===== src/rtl/pcm_frame_fifo.sv =====
// pcm_frame_fifo: pairs left/right PCM words into stereo frames and buffers them
// in a first-word-fall-through FIFO. The input is never back-pressured; frames that find the FIFO full are dropped and counted.
module pcm_frame_fifo #(
  parameter int DATA_W = 24,
  parameter int DEPTH  = 16,
  parameter int ADDR_W = 4
) (
  input  logic              clk,
  input  logic              rst,
  input  logic              clear,
  input  logic              in_valid,
  output logic              in_ready,
  input  logic [DATA_W-1:0] in_data,
  input  logic              in_chan,
  output logic              out_valid,
  input  logic              out_ready,
  output logic [DATA_W-1:0] out_left,
  output logic [DATA_W-1:0] out_right,
  output logic [ADDR_W:0]   level,
  output logic [15:0]       overflow_cnt,
  output logic              sync_err
);

  localparam logic            CHAN_L  = 1'b0;
  localparam logic            CHAN_R  = 1'b1;
  localparam logic [ADDR_W:0] PTR_ONE = {{ADDR_W{1'b0}}, 1'b1};
  localparam logic [15:0]     CNT_MAX = 16'hFFFF;

  typedef enum logic {WAIT_L, WAIT_R} pair_state_t;

  pair_state_t       state;
  logic [DATA_W-1:0] left_hold;

  logic [ADDR_W:0]   wr_ptr;
  logic [ADDR_W:0]   rd_ptr;
  logic [ADDR_W-1:0] wr_addr;
  logic [ADDR_W-1:0] rd_addr;

  logic [DATA_W-1:0] mem_left  [DEPTH];
  logic [DATA_W-1:0] mem_right [DEPTH];

  logic accept;
  logic push_req;
  logic push;
  logic pop;
  logic drop;
  logic empty;
  logic full;

  assign wr_addr = wr_ptr[ADDR_W-1:0];
  assign rd_addr = rd_ptr[ADDR_W-1:0];

  assign empty = (wr_ptr == rd_ptr);
  assign full  = (wr_addr == rd_addr) && (wr_ptr[ADDR_W] != rd_ptr[ADDR_W]);

  assign accept   = in_valid & in_ready;
  assign push_req = accept & (state == WAIT_R) & (in_chan == CHAN_R) & ~clear;
  assign pop      = ~empty & out_ready & ~clear;
  // A pop in the same cycle frees the slot, so a full FIFO can still take the frame.
  assign push     = push_req & (~full | pop);
  assign drop     = push_req & full & ~pop;

  always_ff @(posedge clk or posedge rst) begin
    if (rst) begin
      in_ready <= 1'b0;
    end else begin
      in_ready <= 1'b1;
    end
  end

  always_ff @(posedge clk or posedge rst) begin
    if (rst) begin
      state     <= WAIT_L;
      left_hold <= '0;
      sync_err  <= 1'b0;
    end else begin
      sync_err <= 1'b0;
      if (clear) begin
        state <= WAIT_L;
      end else if (accept) begin
        case (state)
          WAIT_L: begin
            if (in_chan == CHAN_L) begin
              left_hold <= in_data;
              state     <= WAIT_R;
            end else begin
              sync_err <= 1'b1;
            end
          end
          WAIT_R: begin
            if (in_chan == CHAN_R) begin
              state <= WAIT_L;
            end else begin
              left_hold <= in_data;
              sync_err  <= 1'b1;
            end
          end
          default: state <= WAIT_L;
        endcase
      end
    end
  end

  always_ff @(posedge clk or posedge rst) begin
    if (rst) begin
      wr_ptr <= '0;
      rd_ptr <= '0;
    end else if (clear) begin
      wr_ptr <= '0;
      rd_ptr <= '0;
    end else begin
      if (push) begin
        wr_ptr <= wr_ptr + PTR_ONE;
      end
      if (pop) begin
        rd_ptr <= rd_ptr + PTR_ONE;
      end
    end
  end

  always_ff @(posedge clk or posedge rst) begin
    if (rst) begin
      overflow_cnt <= '0;
    end else if (clear) begin
      overflow_cnt <= '0;
    end else if (drop && (overflow_cnt != CNT_MAX)) begin
      overflow_cnt <= overflow_cnt + 16'd1;
    end
  end

  // Storage is deliberately not reset; the empty gating below hides stale contents.
  always_ff @(posedge clk) begin
    if (push) begin
      mem_left[wr_addr]  <= left_hold;
      mem_right[wr_addr] <= in_data;
    end
  end

  assign out_valid = ~empty;
  assign out_left  = empty ? '0 : mem_left[rd_addr];
  assign out_right = empty ? '0 : mem_right[rd_addr];
  assign level     = wr_ptr - rd_ptr;

endmodule


===== config.mk =====
export PLATFORM = ihp-sg13g2
export DESIGN_NAME = pcm_frame_fifo
export DESIGN_NICKNAME = d
export VERILOG_FILES = /design/src/rtl/pcm_frame_fifo.sv
export SDC_FILE = /design/constraint.sdc
export NUM_CORES = 1
export LEC_CHECK = 0
export BUFFER_PORTS_ARGS = -buffer_cell sg13g2_buf_2
export CORE_MARGIN = 24
export CORE_UTILIZATION = 50
export CTS_CLUSTER_SIZE = 6
export DETAILED_ROUTE_END_ITERATION = 16
export GPL_TIMING_DRIVEN = 0
export HOLD_SLACK_MARGIN = 0.05
export PLACE_DENSITY_LB_ADDON = 0.12
export SLEW_MARGIN = 20
export SYNTH_ARGS = -nofsm -noshare
export SYNTH_HDL_FRONTEND = slang
export SYNTH_SLANG_ARGS = --single-unit
export TNS_END_PERCENT = 50

===== constraint.sdc =====
create_clock -name clk -period 1.5 [get_ports clk]
set_input_delay 0.3 -clock clk [delete_from_list [all_inputs] [get_ports clk]]
set_output_delay 0.3 -clock clk [all_outputs]
set_load 0.005 [all_outputs]

==> results of run 1 <==
-- layer usage --
layer   vias to the layer above  share of wire [%]  wire, um  global-route usage, %
Metal5                        -               0.13       234                      0
Metal3                      779                 44     80500                   20.9
Metal2                    12000                 50     92600                   30.2
Metal1                    11900                  -         -                      -
Metal4                       21                6.1     11200                   1.20
-- sequential cells by signal (all words and copies together), names as in the netlist, 5 cells and up --
register and flops:
left_hold 24, mem_left 384, mem_right 384, overflow_cnt 16
rd_ptr 5, wr_ptr 5
-- through the flow --
stage	hold WS [ns]	util (%)	TNS, ns
2_1_floorplan	0.298	-	-18.11
3_3_place_gp	0.308	55.2	-236.87
3_5_place_dp	0.309	56.3	-871.28
4_1_cts	0.0515	68.6	-202.74
5_1_grt	0.0438	70.2	-401.27
6_report	0.125	70.2	-334.74
-- worst paths after layout --
path                                    end  cells past startpoint
max                               rd_ptr[4]                     21
min                         overflow_cnt[6]                      3
max reg2reg                       rd_ptr[4]                     21
min reg2reg                mem_right[9][17]                      1
max in group asynchronous         rd_ptr[2]                      6
min in group asynchronous     left_hold[22]                      3
-- final cells by class --
class                   count  area [sq um]  area share [%]
tie cells                 769          5580            5.74
multi-input cells        1266         26100            26.8
diodes                      2          10.9          0.0112
clock buffers             195          8850            9.10
clock inverters             1          5.44         0.00560
inverters                  15           103           0.106
flip-flops and latches    821         40200            41.4
plain buffers             278          5570            5.73
repair buffers            472         10800            11.1
-- cell families (layout without fill, tap and decap cells) --
group	after synthesis	in the layout	synth area share, %
xor gates and xnor gates	16	16	0.332
AOI/OAI and AO/OA	39	39	0.615
and+or+nand+nor	169	169	2.32
other	1	771	0.0104
buffers and inverters	310	961	5.36
DFF	821	821	57.5
muxes	1042	1042	33.9
-- power by group --
part / switching, mW / internal [mW] / total (mW)
sequential: 0.0786 / 30.1 / 30.1
clock: 8.02 / 18.9 / 26.9
combinational: 1.13 / 0.626 / 1.76
-- timing repair --
action,in CTS,in global routing
setup buffers,132,75
hold buffers,0,1
cloned,0,0
endpoints found under the setup margin,867,843
endpoints found under the hold margin,0,1
resized for setup,771,200
pin swaps,37,24
-- cell usage in the layout, fill, tap and decap left out, types with 8 or more instances in the layout --
master    instances
nand3_1          10
buf_2           107
mux2_1          802
buf_1           256
buf_8           138
nand2_1          14
mux4_1          240
nor2_1           27
nand4_1           9
buf_16          411
o21ai_1          11
nand2b_1          8
xnor2_1          12
inv_1            12
and2_2           16
tiehi           769
a221oi_1          8
dfrbpq_1        817
a21o_1            8
buf_4            32
nor3_1            8
and2_1           33
-- critical path, stage by stage (launching register included) --
cell      delay, ns
dfrbpq_2       0.21
buf_16         0.08
xnor2_1        0.16
nand4_1        0.20
buf_1          0.11
buf_1          0.07
buf_1          0.06
buf_1          0.06
buf_1          0.06
buf_1          0.07
buf_1          0.07
buf_2          0.07
buf_2          0.07
buf_1          0.06
buf_1          0.06
buf_1          0.07
buf_1          0.07
buf_1          0.07
buf_1          0.07
o21ai_1        0.13
xor2_1         0.13
nor2_1         0.04
==> impl_metrics.yaml, run 1 <==
clocking:
  clock-root-buffer: "buf_16"
  cts.reportedPaths.clkPinSlew_ns: 0.03
  cts.sinks: 821
  clk_latency_ns: 0.41
  cts_tree: "done"
  ctsLongestPathBuffers: 4
  htree_levels: 5
  numCtsBuffers: 186
run_status:
  status: "finished, violations left"
  violations: "fanout limit, setup timing"
timing:
  fmax_mhz: 471
  slew_headroom_pct: 83.5
  rsz0062_at_grt: "true"
  fin_crit_ns: 2.12
  drv_fanout: 1
  skew_ns: 0.0179
  finalMaxSlewViolations: 0
  setup_ws_ns: -0.624
  worstMarginPinSlew_ns: 0.415
  final-setup-viol-count: 841
  finalCritPeriodShare_pct: 142
  finalHoldViolations: 0
synthesis:
  ys_top_cells_by_count: "dfrbpq_1 (821), mux2_1 (802), mux4_1 (240), buf_1 (168), buf_8 (51)"
  syn_area_sq_um: 70000
  yosysTopAreaCell: "dfrbpq_1"
  ys_warn_count: 1
  postSynthCellCount: 2398
  ys.flop_type: "dfrbpq_1"
  ys_seq_elements: 821
  yosysMostFrequentCell: "dfrbpq_1"
  ys_top_cells_by_area: "dfrbpq_1 (57%), mux2_1 (21%), mux4_1 (13%)"
  synth_top_area_share_pct: 57.5
  avgSynthCellArea_sq_um: 29.2
  seq_area_frac_synth_pct: 57.5
  synth_cell_type_count: 35
die:
  num_tap_cells: 0
  fp.dieArea_sq_um: 178000
  dieHeight_um: 422
  num_rows: 98
  core_sq_um: 139000
  start_util_pct: 50.5
  die_x_um: 422
  io_pins: 102
routing:
  dr.pass1.iters: 5
  vias: 24600
  ant_nets: 0
  routed_wl_um: 185000
  via_per_inst: 6.45
  wl_per_cell_um: 48.3
  initialDrtViolationCount: 1584
  drc: 0
global_routing:
  grt_start_max_net_pins: 17
  grt_remaining_overflow: 0
  grt_usage_pct: 12.8
  grt_antenna_before_repair: 2
  grt_pass1_wl_um: 247000
  grt_pass1_vias: 26000
critical_path:
  worst_setup_path_end_kind: "flop"
  reg2reg_from: "rd_ptr[1]"
  reg2reg_slack_ns: -0.62
  required_ns: 1.77
  startpoint: "rd_ptr[1]"
  startpoint_type: "flop"
  path_class: "flop to flop"
  crit_fanout: 3
  cp.arrival_ns: 2.40
placed_design:
  dpl.hpwl_um: 128000
  place_area_sq_um: 78000
  io_buffer_count: 74
  place_ws_ns: -1.81
  gp_congestion: 0.493
  dpl.cell_count: 3446
finish:
  layout-drive-gt1-share_pct: 19.2
  fill_cells: 5106
  area_growth_pct: 38.9
  fin_nets: 3839
  final_cells: 3819
  final_cell_area_sq_um: 97200
hold_path:
  min_path_type: "input port to flop"
  hold_start: "clear"
power_and_ir_drop:
  vdd_drop_max_mv: 11.5
  p_total_mw: 58.8
  total_leakage_power_nw: 3690
  p_per_area_nw_per_um2: 605
job:
  maxCapViolCount: 0
(Power assumes the default switching activity.)
==> run 2: changes to the inputs <==
--- a/config.mk
+++ b/config.mk
@@ -13,7 +13,8 @@
 export GPL_TIMING_DRIVEN = 0
 export HOLD_SLACK_MARGIN = 0.05
 export PLACE_DENSITY_LB_ADDON = 0.12
-export SLEW_MARGIN = 20
+export SETUP_SLACK_MARGIN = 0.2
+export SLEW_MARGIN = 10
 export SYNTH_ARGS = -nofsm -noshare
 export SYNTH_HDL_FRONTEND = slang
 export SYNTH_SLANG_ARGS = --single-unit
==> run 2 against run 1 <==
The flow still finishes with violations (fanout limit, setup timing). Flip-flop and latch count did not move. Highest routed layer unchanged. Largest cell class unchanged. Non-clock buffer count is 34 lower. Final cell count is 0.92% lower. Design area down 1.3%. Critical path depth fell by 10. Maximum frequency grew 2.0%. Global-route usage barely moved.
==> impl_metrics.yaml, run 2 (synthesis gave the netlist of run 1 again) <==
timing:
  rsz0062_at_grt: "true"
  whs_ns: 0.143
  fmax_mhz: 480
  worstMarginPinSlew_ns: 0.528
  final-setup-viol-count: 833
  fin_crit_ns: 2.08
  skew_ns: 0.0179
  slew_headroom_pct: 78.9
  finalHoldViolations: 0
  setup_ws_ns: -0.583
  finalCritPeriodShare_pct: 139
  drv_fanout: 1
  finalMaxSlewViolations: 0
global_routing:
  grt_start_max_net_pins: 17
  grt_pass1_wl_um: 246000
  grt_antenna_before_repair: 0
  grt_remaining_overflow: 0
  grt_usage_pct: 12.9
  grt_pass1_vias: 25400
critical_path:
  crit_fanout: 7
  endpoint: "out_left[22]"
  ff2ff_path_depth: 17
  worst_setup_path_end_kind: "primary output"
  r2r-end: "mem_left[8][17]"
  reg2reg_from: "rd_ptr[1]"
  required_ns: 1.20
  reg2reg_slack_ns: -0.53
  startpoint_type: "flop"
  cp.arrival_ns: 1.78
  startpoint: "rd_ptr[1]"
  path_class: "flop to primary output"
clocking:
  cts.reportedPaths.clkPinSlew_ns: 0.02
  cts_tree: "done"
  cts.sinks: 821
  ctsLongestPathBuffers: 4
  clock-root-buffer: "buf_16"
  numCtsBuffers: 186
  htree_levels: 5
  clk_latency_ns: 0.41
routing:
  ant_nets: 0
  dr_wl_metal3_um: 80200
  wl_per_cell_um: 48.0
  dr.pass1.iters: 5
  routed_wl_um: 181000
  route.metal4.wl_um: 6840
  drt-metal2-wl_um: 93900
  vias: 24200
  drc: 0
  initialDrtViolationCount: 1445
  via_per_inst: 6.38
die:
  core_sq_um: 139000
  start_util_pct: 50.5
  dieHeight_um: 422
  fp.dieArea_sq_um: 178000
  num_tap_cells: 0
  die_x_um: 422
  num_rows: 98
  io_pins: 102
finish:
  multi_input_area_sq_um: 26000
  reg.largest.list: "mem_left: 384 flops, mem_right: 384 flops, left_hold: 24 flops"
  final_cell_area_sq_um: 95900
  most-common-layout-cells: "dfrbpq_1 (818), mux2_1 (802), tiehi (769)"
  area_growth_pct: 37.1
  fill_cells: 5277
  layout-drive-gt1-share_pct: 18.7
  fin_nets: 3805
  layout_commonest_cell: "dfrbpq_1"
  layout.area.seq_sq_um: 40200
hold_path:
  min_path_type: "input port to flop"
power_and_ir_drop:
  total_leakage_power_nw: 3710
  p_total_mw: 58.8
  vdd_drop_max_mv: 7.00
  p_per_area_nw_per_um2: 613
placed_design:
  place_ws_ns: -1.75
  dpl.hpwl_um: 132000
  gp_congestion: 0.473
  io_buffer_count: 74
  place_area_sq_um: 78700
job:
  maxCapViolCount: 0
run_status:
  violations: "fanout limit, setup timing"
  status: "finished, violations left"
-- run 2: layout make-up --
| type | count | share of cell area (%) |
|---|---|---|
| diodes | 1 | 0.00568 |
| plain buffers | 295 | 6.26 |
| clock buffers | 195 | 9.22 |
| clock inverters | 1 | 0.00568 |
| inverters | 15 | 0.102 |
| multi-input cells | 1266 | 27.2 |
| flip-flops and latches | 821 | 41.9 |
| tie cells | 769 | 5.82 |
| repair buffers | 421 | 9.48 |
-- run 2: worst min-delay path by stage --
stage                                start               end  slack (ns)  cells past startpoint
final                                clear         rd_ptr[1]        0.14                      3
after global routing                 clear         rd_ptr[1]        0.09                      3
after CTS                            clear         rd_ptr[3]        0.05                      3
after detailed placement    mem_left[9][8]    mem_left[9][8]        0.31                      1
after global placement    mem_right[11][0]  mem_right[11][0]        0.31                      1
after floorplan           mem_left[13][11]  mem_left[13][11]        0.30                      1
-- run 2: routing by layer --
metal	track usage, %	up-vias	part of all wire (%)
Metal5	0.0991	-	0.31
Metal4	1.11	27	3.8
Metal3	20.9	563	44
Metal2	30.3	11800	52
Metal1	-	11800	-
-- run 2: worst max-delay path, cell delays in order (launching register included) --
cell      delay [ns]
dfrbpq_1        0.18
buf_8           0.08
buf_16          0.07
xnor2_1         0.14
nand4_1         0.23
nor2_2          0.18
inv_8           0.10
buf_16          0.10
buf_16          0.08
buf_8           0.07
and2_1          0.07
buf_2           0.08
-- run 2: stage by stage --
stage	cells	TNS [ns]	utilization, %
2_1_floorplan	3166	-18.46	-
3_3_place_gp	3240	-217.88	55.8
3_5_place_dp	3446	-893.74	56.8
4_1_cts	3732	-285.16	67.5
5_1_grt	3783	-369.60	69.2
6_report	3784	-315.97	69.2
-- run 2: what timing repair did --
| item | 4_1_cts | 5_1_grt |
|---|---|---|
| gates cloned | 0 | 0 |
| hold buffers | 0 | 1 |
| gates resized for setup | 568 | 194 |
| endpoints found under the setup margin | 880 | 887 |
| endpoints found under the hold margin | 0 | 1 |
| setup buffers | 90 | 50 |
| pin swaps | 29 | 27 |
-- run 2: report_power, final --
part           internal, mW  switching, mW
clock                  18.9           8.01
sequential             30.1         0.0752
combinational         0.632           1.12
==> run 3: changes to the inputs <==
==> constraint.sdc (replaced) <==
create_clock -name clk -period 1.5 [get_ports clk]
set_input_delay 0.225 -clock clk [delete_from_list [all_inputs] [get_ports clk]]
set_output_delay 0.225 -clock clk [all_outputs]
set_load 0.005 [all_outputs]
==> run 3 against run 2 <==
The run still ends with fanout limit, setup timing unresolved. Count of clock-buffer cells in the layout unchanged. Via count up 3.8%. First-iteration DRC count up 20%. Design area up 1.6%. Clock power about the same. Register-to-register slack worse by 0.04 ns. Power up 0.21%. Clock skew down 0.0063 ns. Hold slack worse by 0.023 ns. Non-clock buffer count up 45. Maximum frequency up 0.41%.
==> impl_metrics.yaml, run 3 (synthesis gave the netlist of run 1 again) <==
run_status:
  status: "finished, violations left"
  violations: "fanout limit, setup timing"
hold_path:
  min_to: "mem_right[6][2]"
  min_delay_path_depth: 2
  hold_start: "in_data[2]"
  min_path_type: "input port to flop"
routing:
  vias: 25100
  wl_per_cell_um: 49.5
  ant_nets: 0
  via_per_inst: 6.55
  drc: 0
  initialDrtViolationCount: 1737
  dr.pass1.iters: 5
  routed_wl_um: 190000
clocking:
  ctsLongestPathBuffers: 4
  clk_latency_ns: 0.41
  htree_levels: 5
  cts.sinks: 821
  cts_tree: "done"
  clock-root-buffer: "buf_16"
  numCtsBuffers: 186
  cts.reportedPaths.clkPinSlew_ns: 0.03
global_routing:
  grt_start_max_net_pins: 17
  grt_usage_pct: 12.9
  grt_pass1_vias: 25600
  grt_antenna_before_repair: 0
  grt_pass1_wl_um: 247000
  grt_remaining_overflow: 0
timing:
  final-setup-viol-count: 842
  finalCritPeriodShare_pct: 138
  finalHoldViolations: 0
  setup_ws_ns: -0.574
  slew_headroom_pct: 81.5
  worstMarginPinSlew_ns: 0.464
  finalMaxSlewViolations: 0
  skew_ns: 0.0116
  rsz0062_at_grt: "true"
  fin_crit_ns: 2.07
  fmax_mhz: 482
  drv_fanout: 1
  tns_ns: -344.55
finish:
  area_growth_pct: 39.2
  final_cell_area_sq_um: 97400
  layout-drive-gt1-share_pct: 19.4
  fill_cells: 5099
  fin_nets: 3850
  reg.largest.list: "mem_left: 384 flops, mem_right: 384 flops, left_hold: 24 flops"
  most-common-layout-cells: "dfrbpq_1 (817), mux2_1 (802), tiehi (769)"
  layout_commonest_cell: "dfrbpq_1"
  antenna-diode-count: 0
die:
  start_util_pct: 50.5
  dieHeight_um: 422
  fp.dieArea_sq_um: 178000
  die_x_um: 422
  core_sq_um: 139000
  io_pins: 102
  num_rows: 98
  num_tap_cells: 0
placed_design:
  place_ws_ns: -1.74
  io_buffer_count: 74
  dpl.hpwl_um: 131000
  gp_congestion: 0.476
  place_area_sq_um: 78400
critical_path:
  path_class: "flop to flop"
  required_ns: 1.77
  worst_setup_path_end_kind: "flop"
  ff2ff_path_depth: 16
  cp.arrival_ns: 2.35
  r2r-end: "mem_right[8][0]"
  reg2reg_from: "rd_ptr[1]"
  reg2reg_slack_ns: -0.57
  crit_fanout: 7
  startpoint_type: "flop"
power_and_ir_drop:
  p_comb_share_pct: 3.1
  internal_power_mw: 49.6
  p_per_area_nw_per_um2: 605
  vdd_drop_max_mv: 11.5
  p_clk_share_pct: 45.8
  p_sw_share_pct: 15.8
  netSwitchingPower_mw: 9.31
  seq_power_share_pct: 51.2
  total_leakage_power_nw: 3670
job:
  maxCapViolCount: 0
[run 3: cell count changes in the layout (fill, tap and decap cells not counted), sizes merged]
| cell | change |
|---|---|
| antennanp | -1 |
| buf | +39 |
| dlygate4sd3 | +6 |
[run 3: power by group through the flow]
stage          registers (mW)  logic [mW]  clock network [mW]
4_1_cts                  30.1        1.69                26.8
3_3_place_gp             30.4        1.48                   0
3_5_place_dp             30.4        1.63                   0
5_1_grt                  30.1        1.95                27.8
2_1_floorplan            30.3        1.11                   0
6_report                 30.1        1.81                26.9
[run 3: metrics by stage]
step / hold slack [ns] / instances / util, % / total power [mW]
6_report: 0.120 / 3828 / 70.3 / 58.9
4_1_cts: 0.0514 / 3741 / 67.6 / 58.6
2_1_floorplan: 0.298 / 3166 / - / 31.4
3_3_place_gp: 0.308 / 3240 / 55.5 / 31.8
5_1_grt: 0.0620 / 3828 / 70.3 / 59.9
3_5_place_dp: 0.309 / 3446 / 56.6 / 32.0
[run 3: critical path, stage by stage (launching register included)]
cell	delay [ns]
dfrbpq_1	0.19
buf_8	0.09
buf_16	0.09
xnor2_1	0.14
and4_1	0.12
buf_8	0.08
a21o_1	0.15
buf_8	0.10
buf_16	0.07
buf_16	0.07
nor4_2	0.20
buf_8	0.14
buf_16	0.07
buf_16	0.08
buf_16	0.07
buf_16	0.07
mux2_1	0.20
[run 3: final cells by class]
type,count,area [sq um],area share (%)
buffer,295,6080,6.24
tie,769,5580,5.73
multi-input combinational,1266,26100,26.7
inverter,15,92.5,0.0950
clock buffer,195,8850,9.08
timing repair buffer,466,10500,10.8
sequential,821,40200,41.3
clock inverter,1,5.44,0.00559
[run 3: worst max-delay path by stage]
| stage | start | to | slack (ns) | cells past startpoint |
|---|---|---|---|---|
| 2_1_floorplan | clear | mem_left[3][10] | -0.03 | 12 |
| 3_3_place_gp | rd_ptr[1] | out_right[12] | -0.84 | 7 |
| 3_5_place_dp | rd_ptr[1] | out_right[12] | -1.74 | 10 |
| 4_1_cts | wr_ptr[3] | out_left[0] | -0.54 | 10 |
| 5_1_grt | rd_ptr[1] | out_left[0] | -0.64 | 11 |
| 6_report | rd_ptr[1] | mem_right[8][0] | -0.57 | 16 |
[run 3: what timing repair did]
item | in CTS | in global routing
setup buffers | 92 | 87
pin swaps | 26 | 20
endpoints found under the hold margin | 9 | 0
setup endpoints to repair | 867 | 872
gates resized for setup | 626 | 261
hold buffers | 7 | 0
[run 3: layer usage]
| layer | up-vias | wire (um) | global-route usage (%) |
|---|---|---|---|
| Metal5 | - | 485 | 0.0972 |
| Metal4 | 39 | 9670 | 0.701 |
| Metal2 | 12300 | 98700 | 31.1 |
| Metal3 | 854 | 80800 | 20.7 |
| Metal1 | 11900 | - | - |
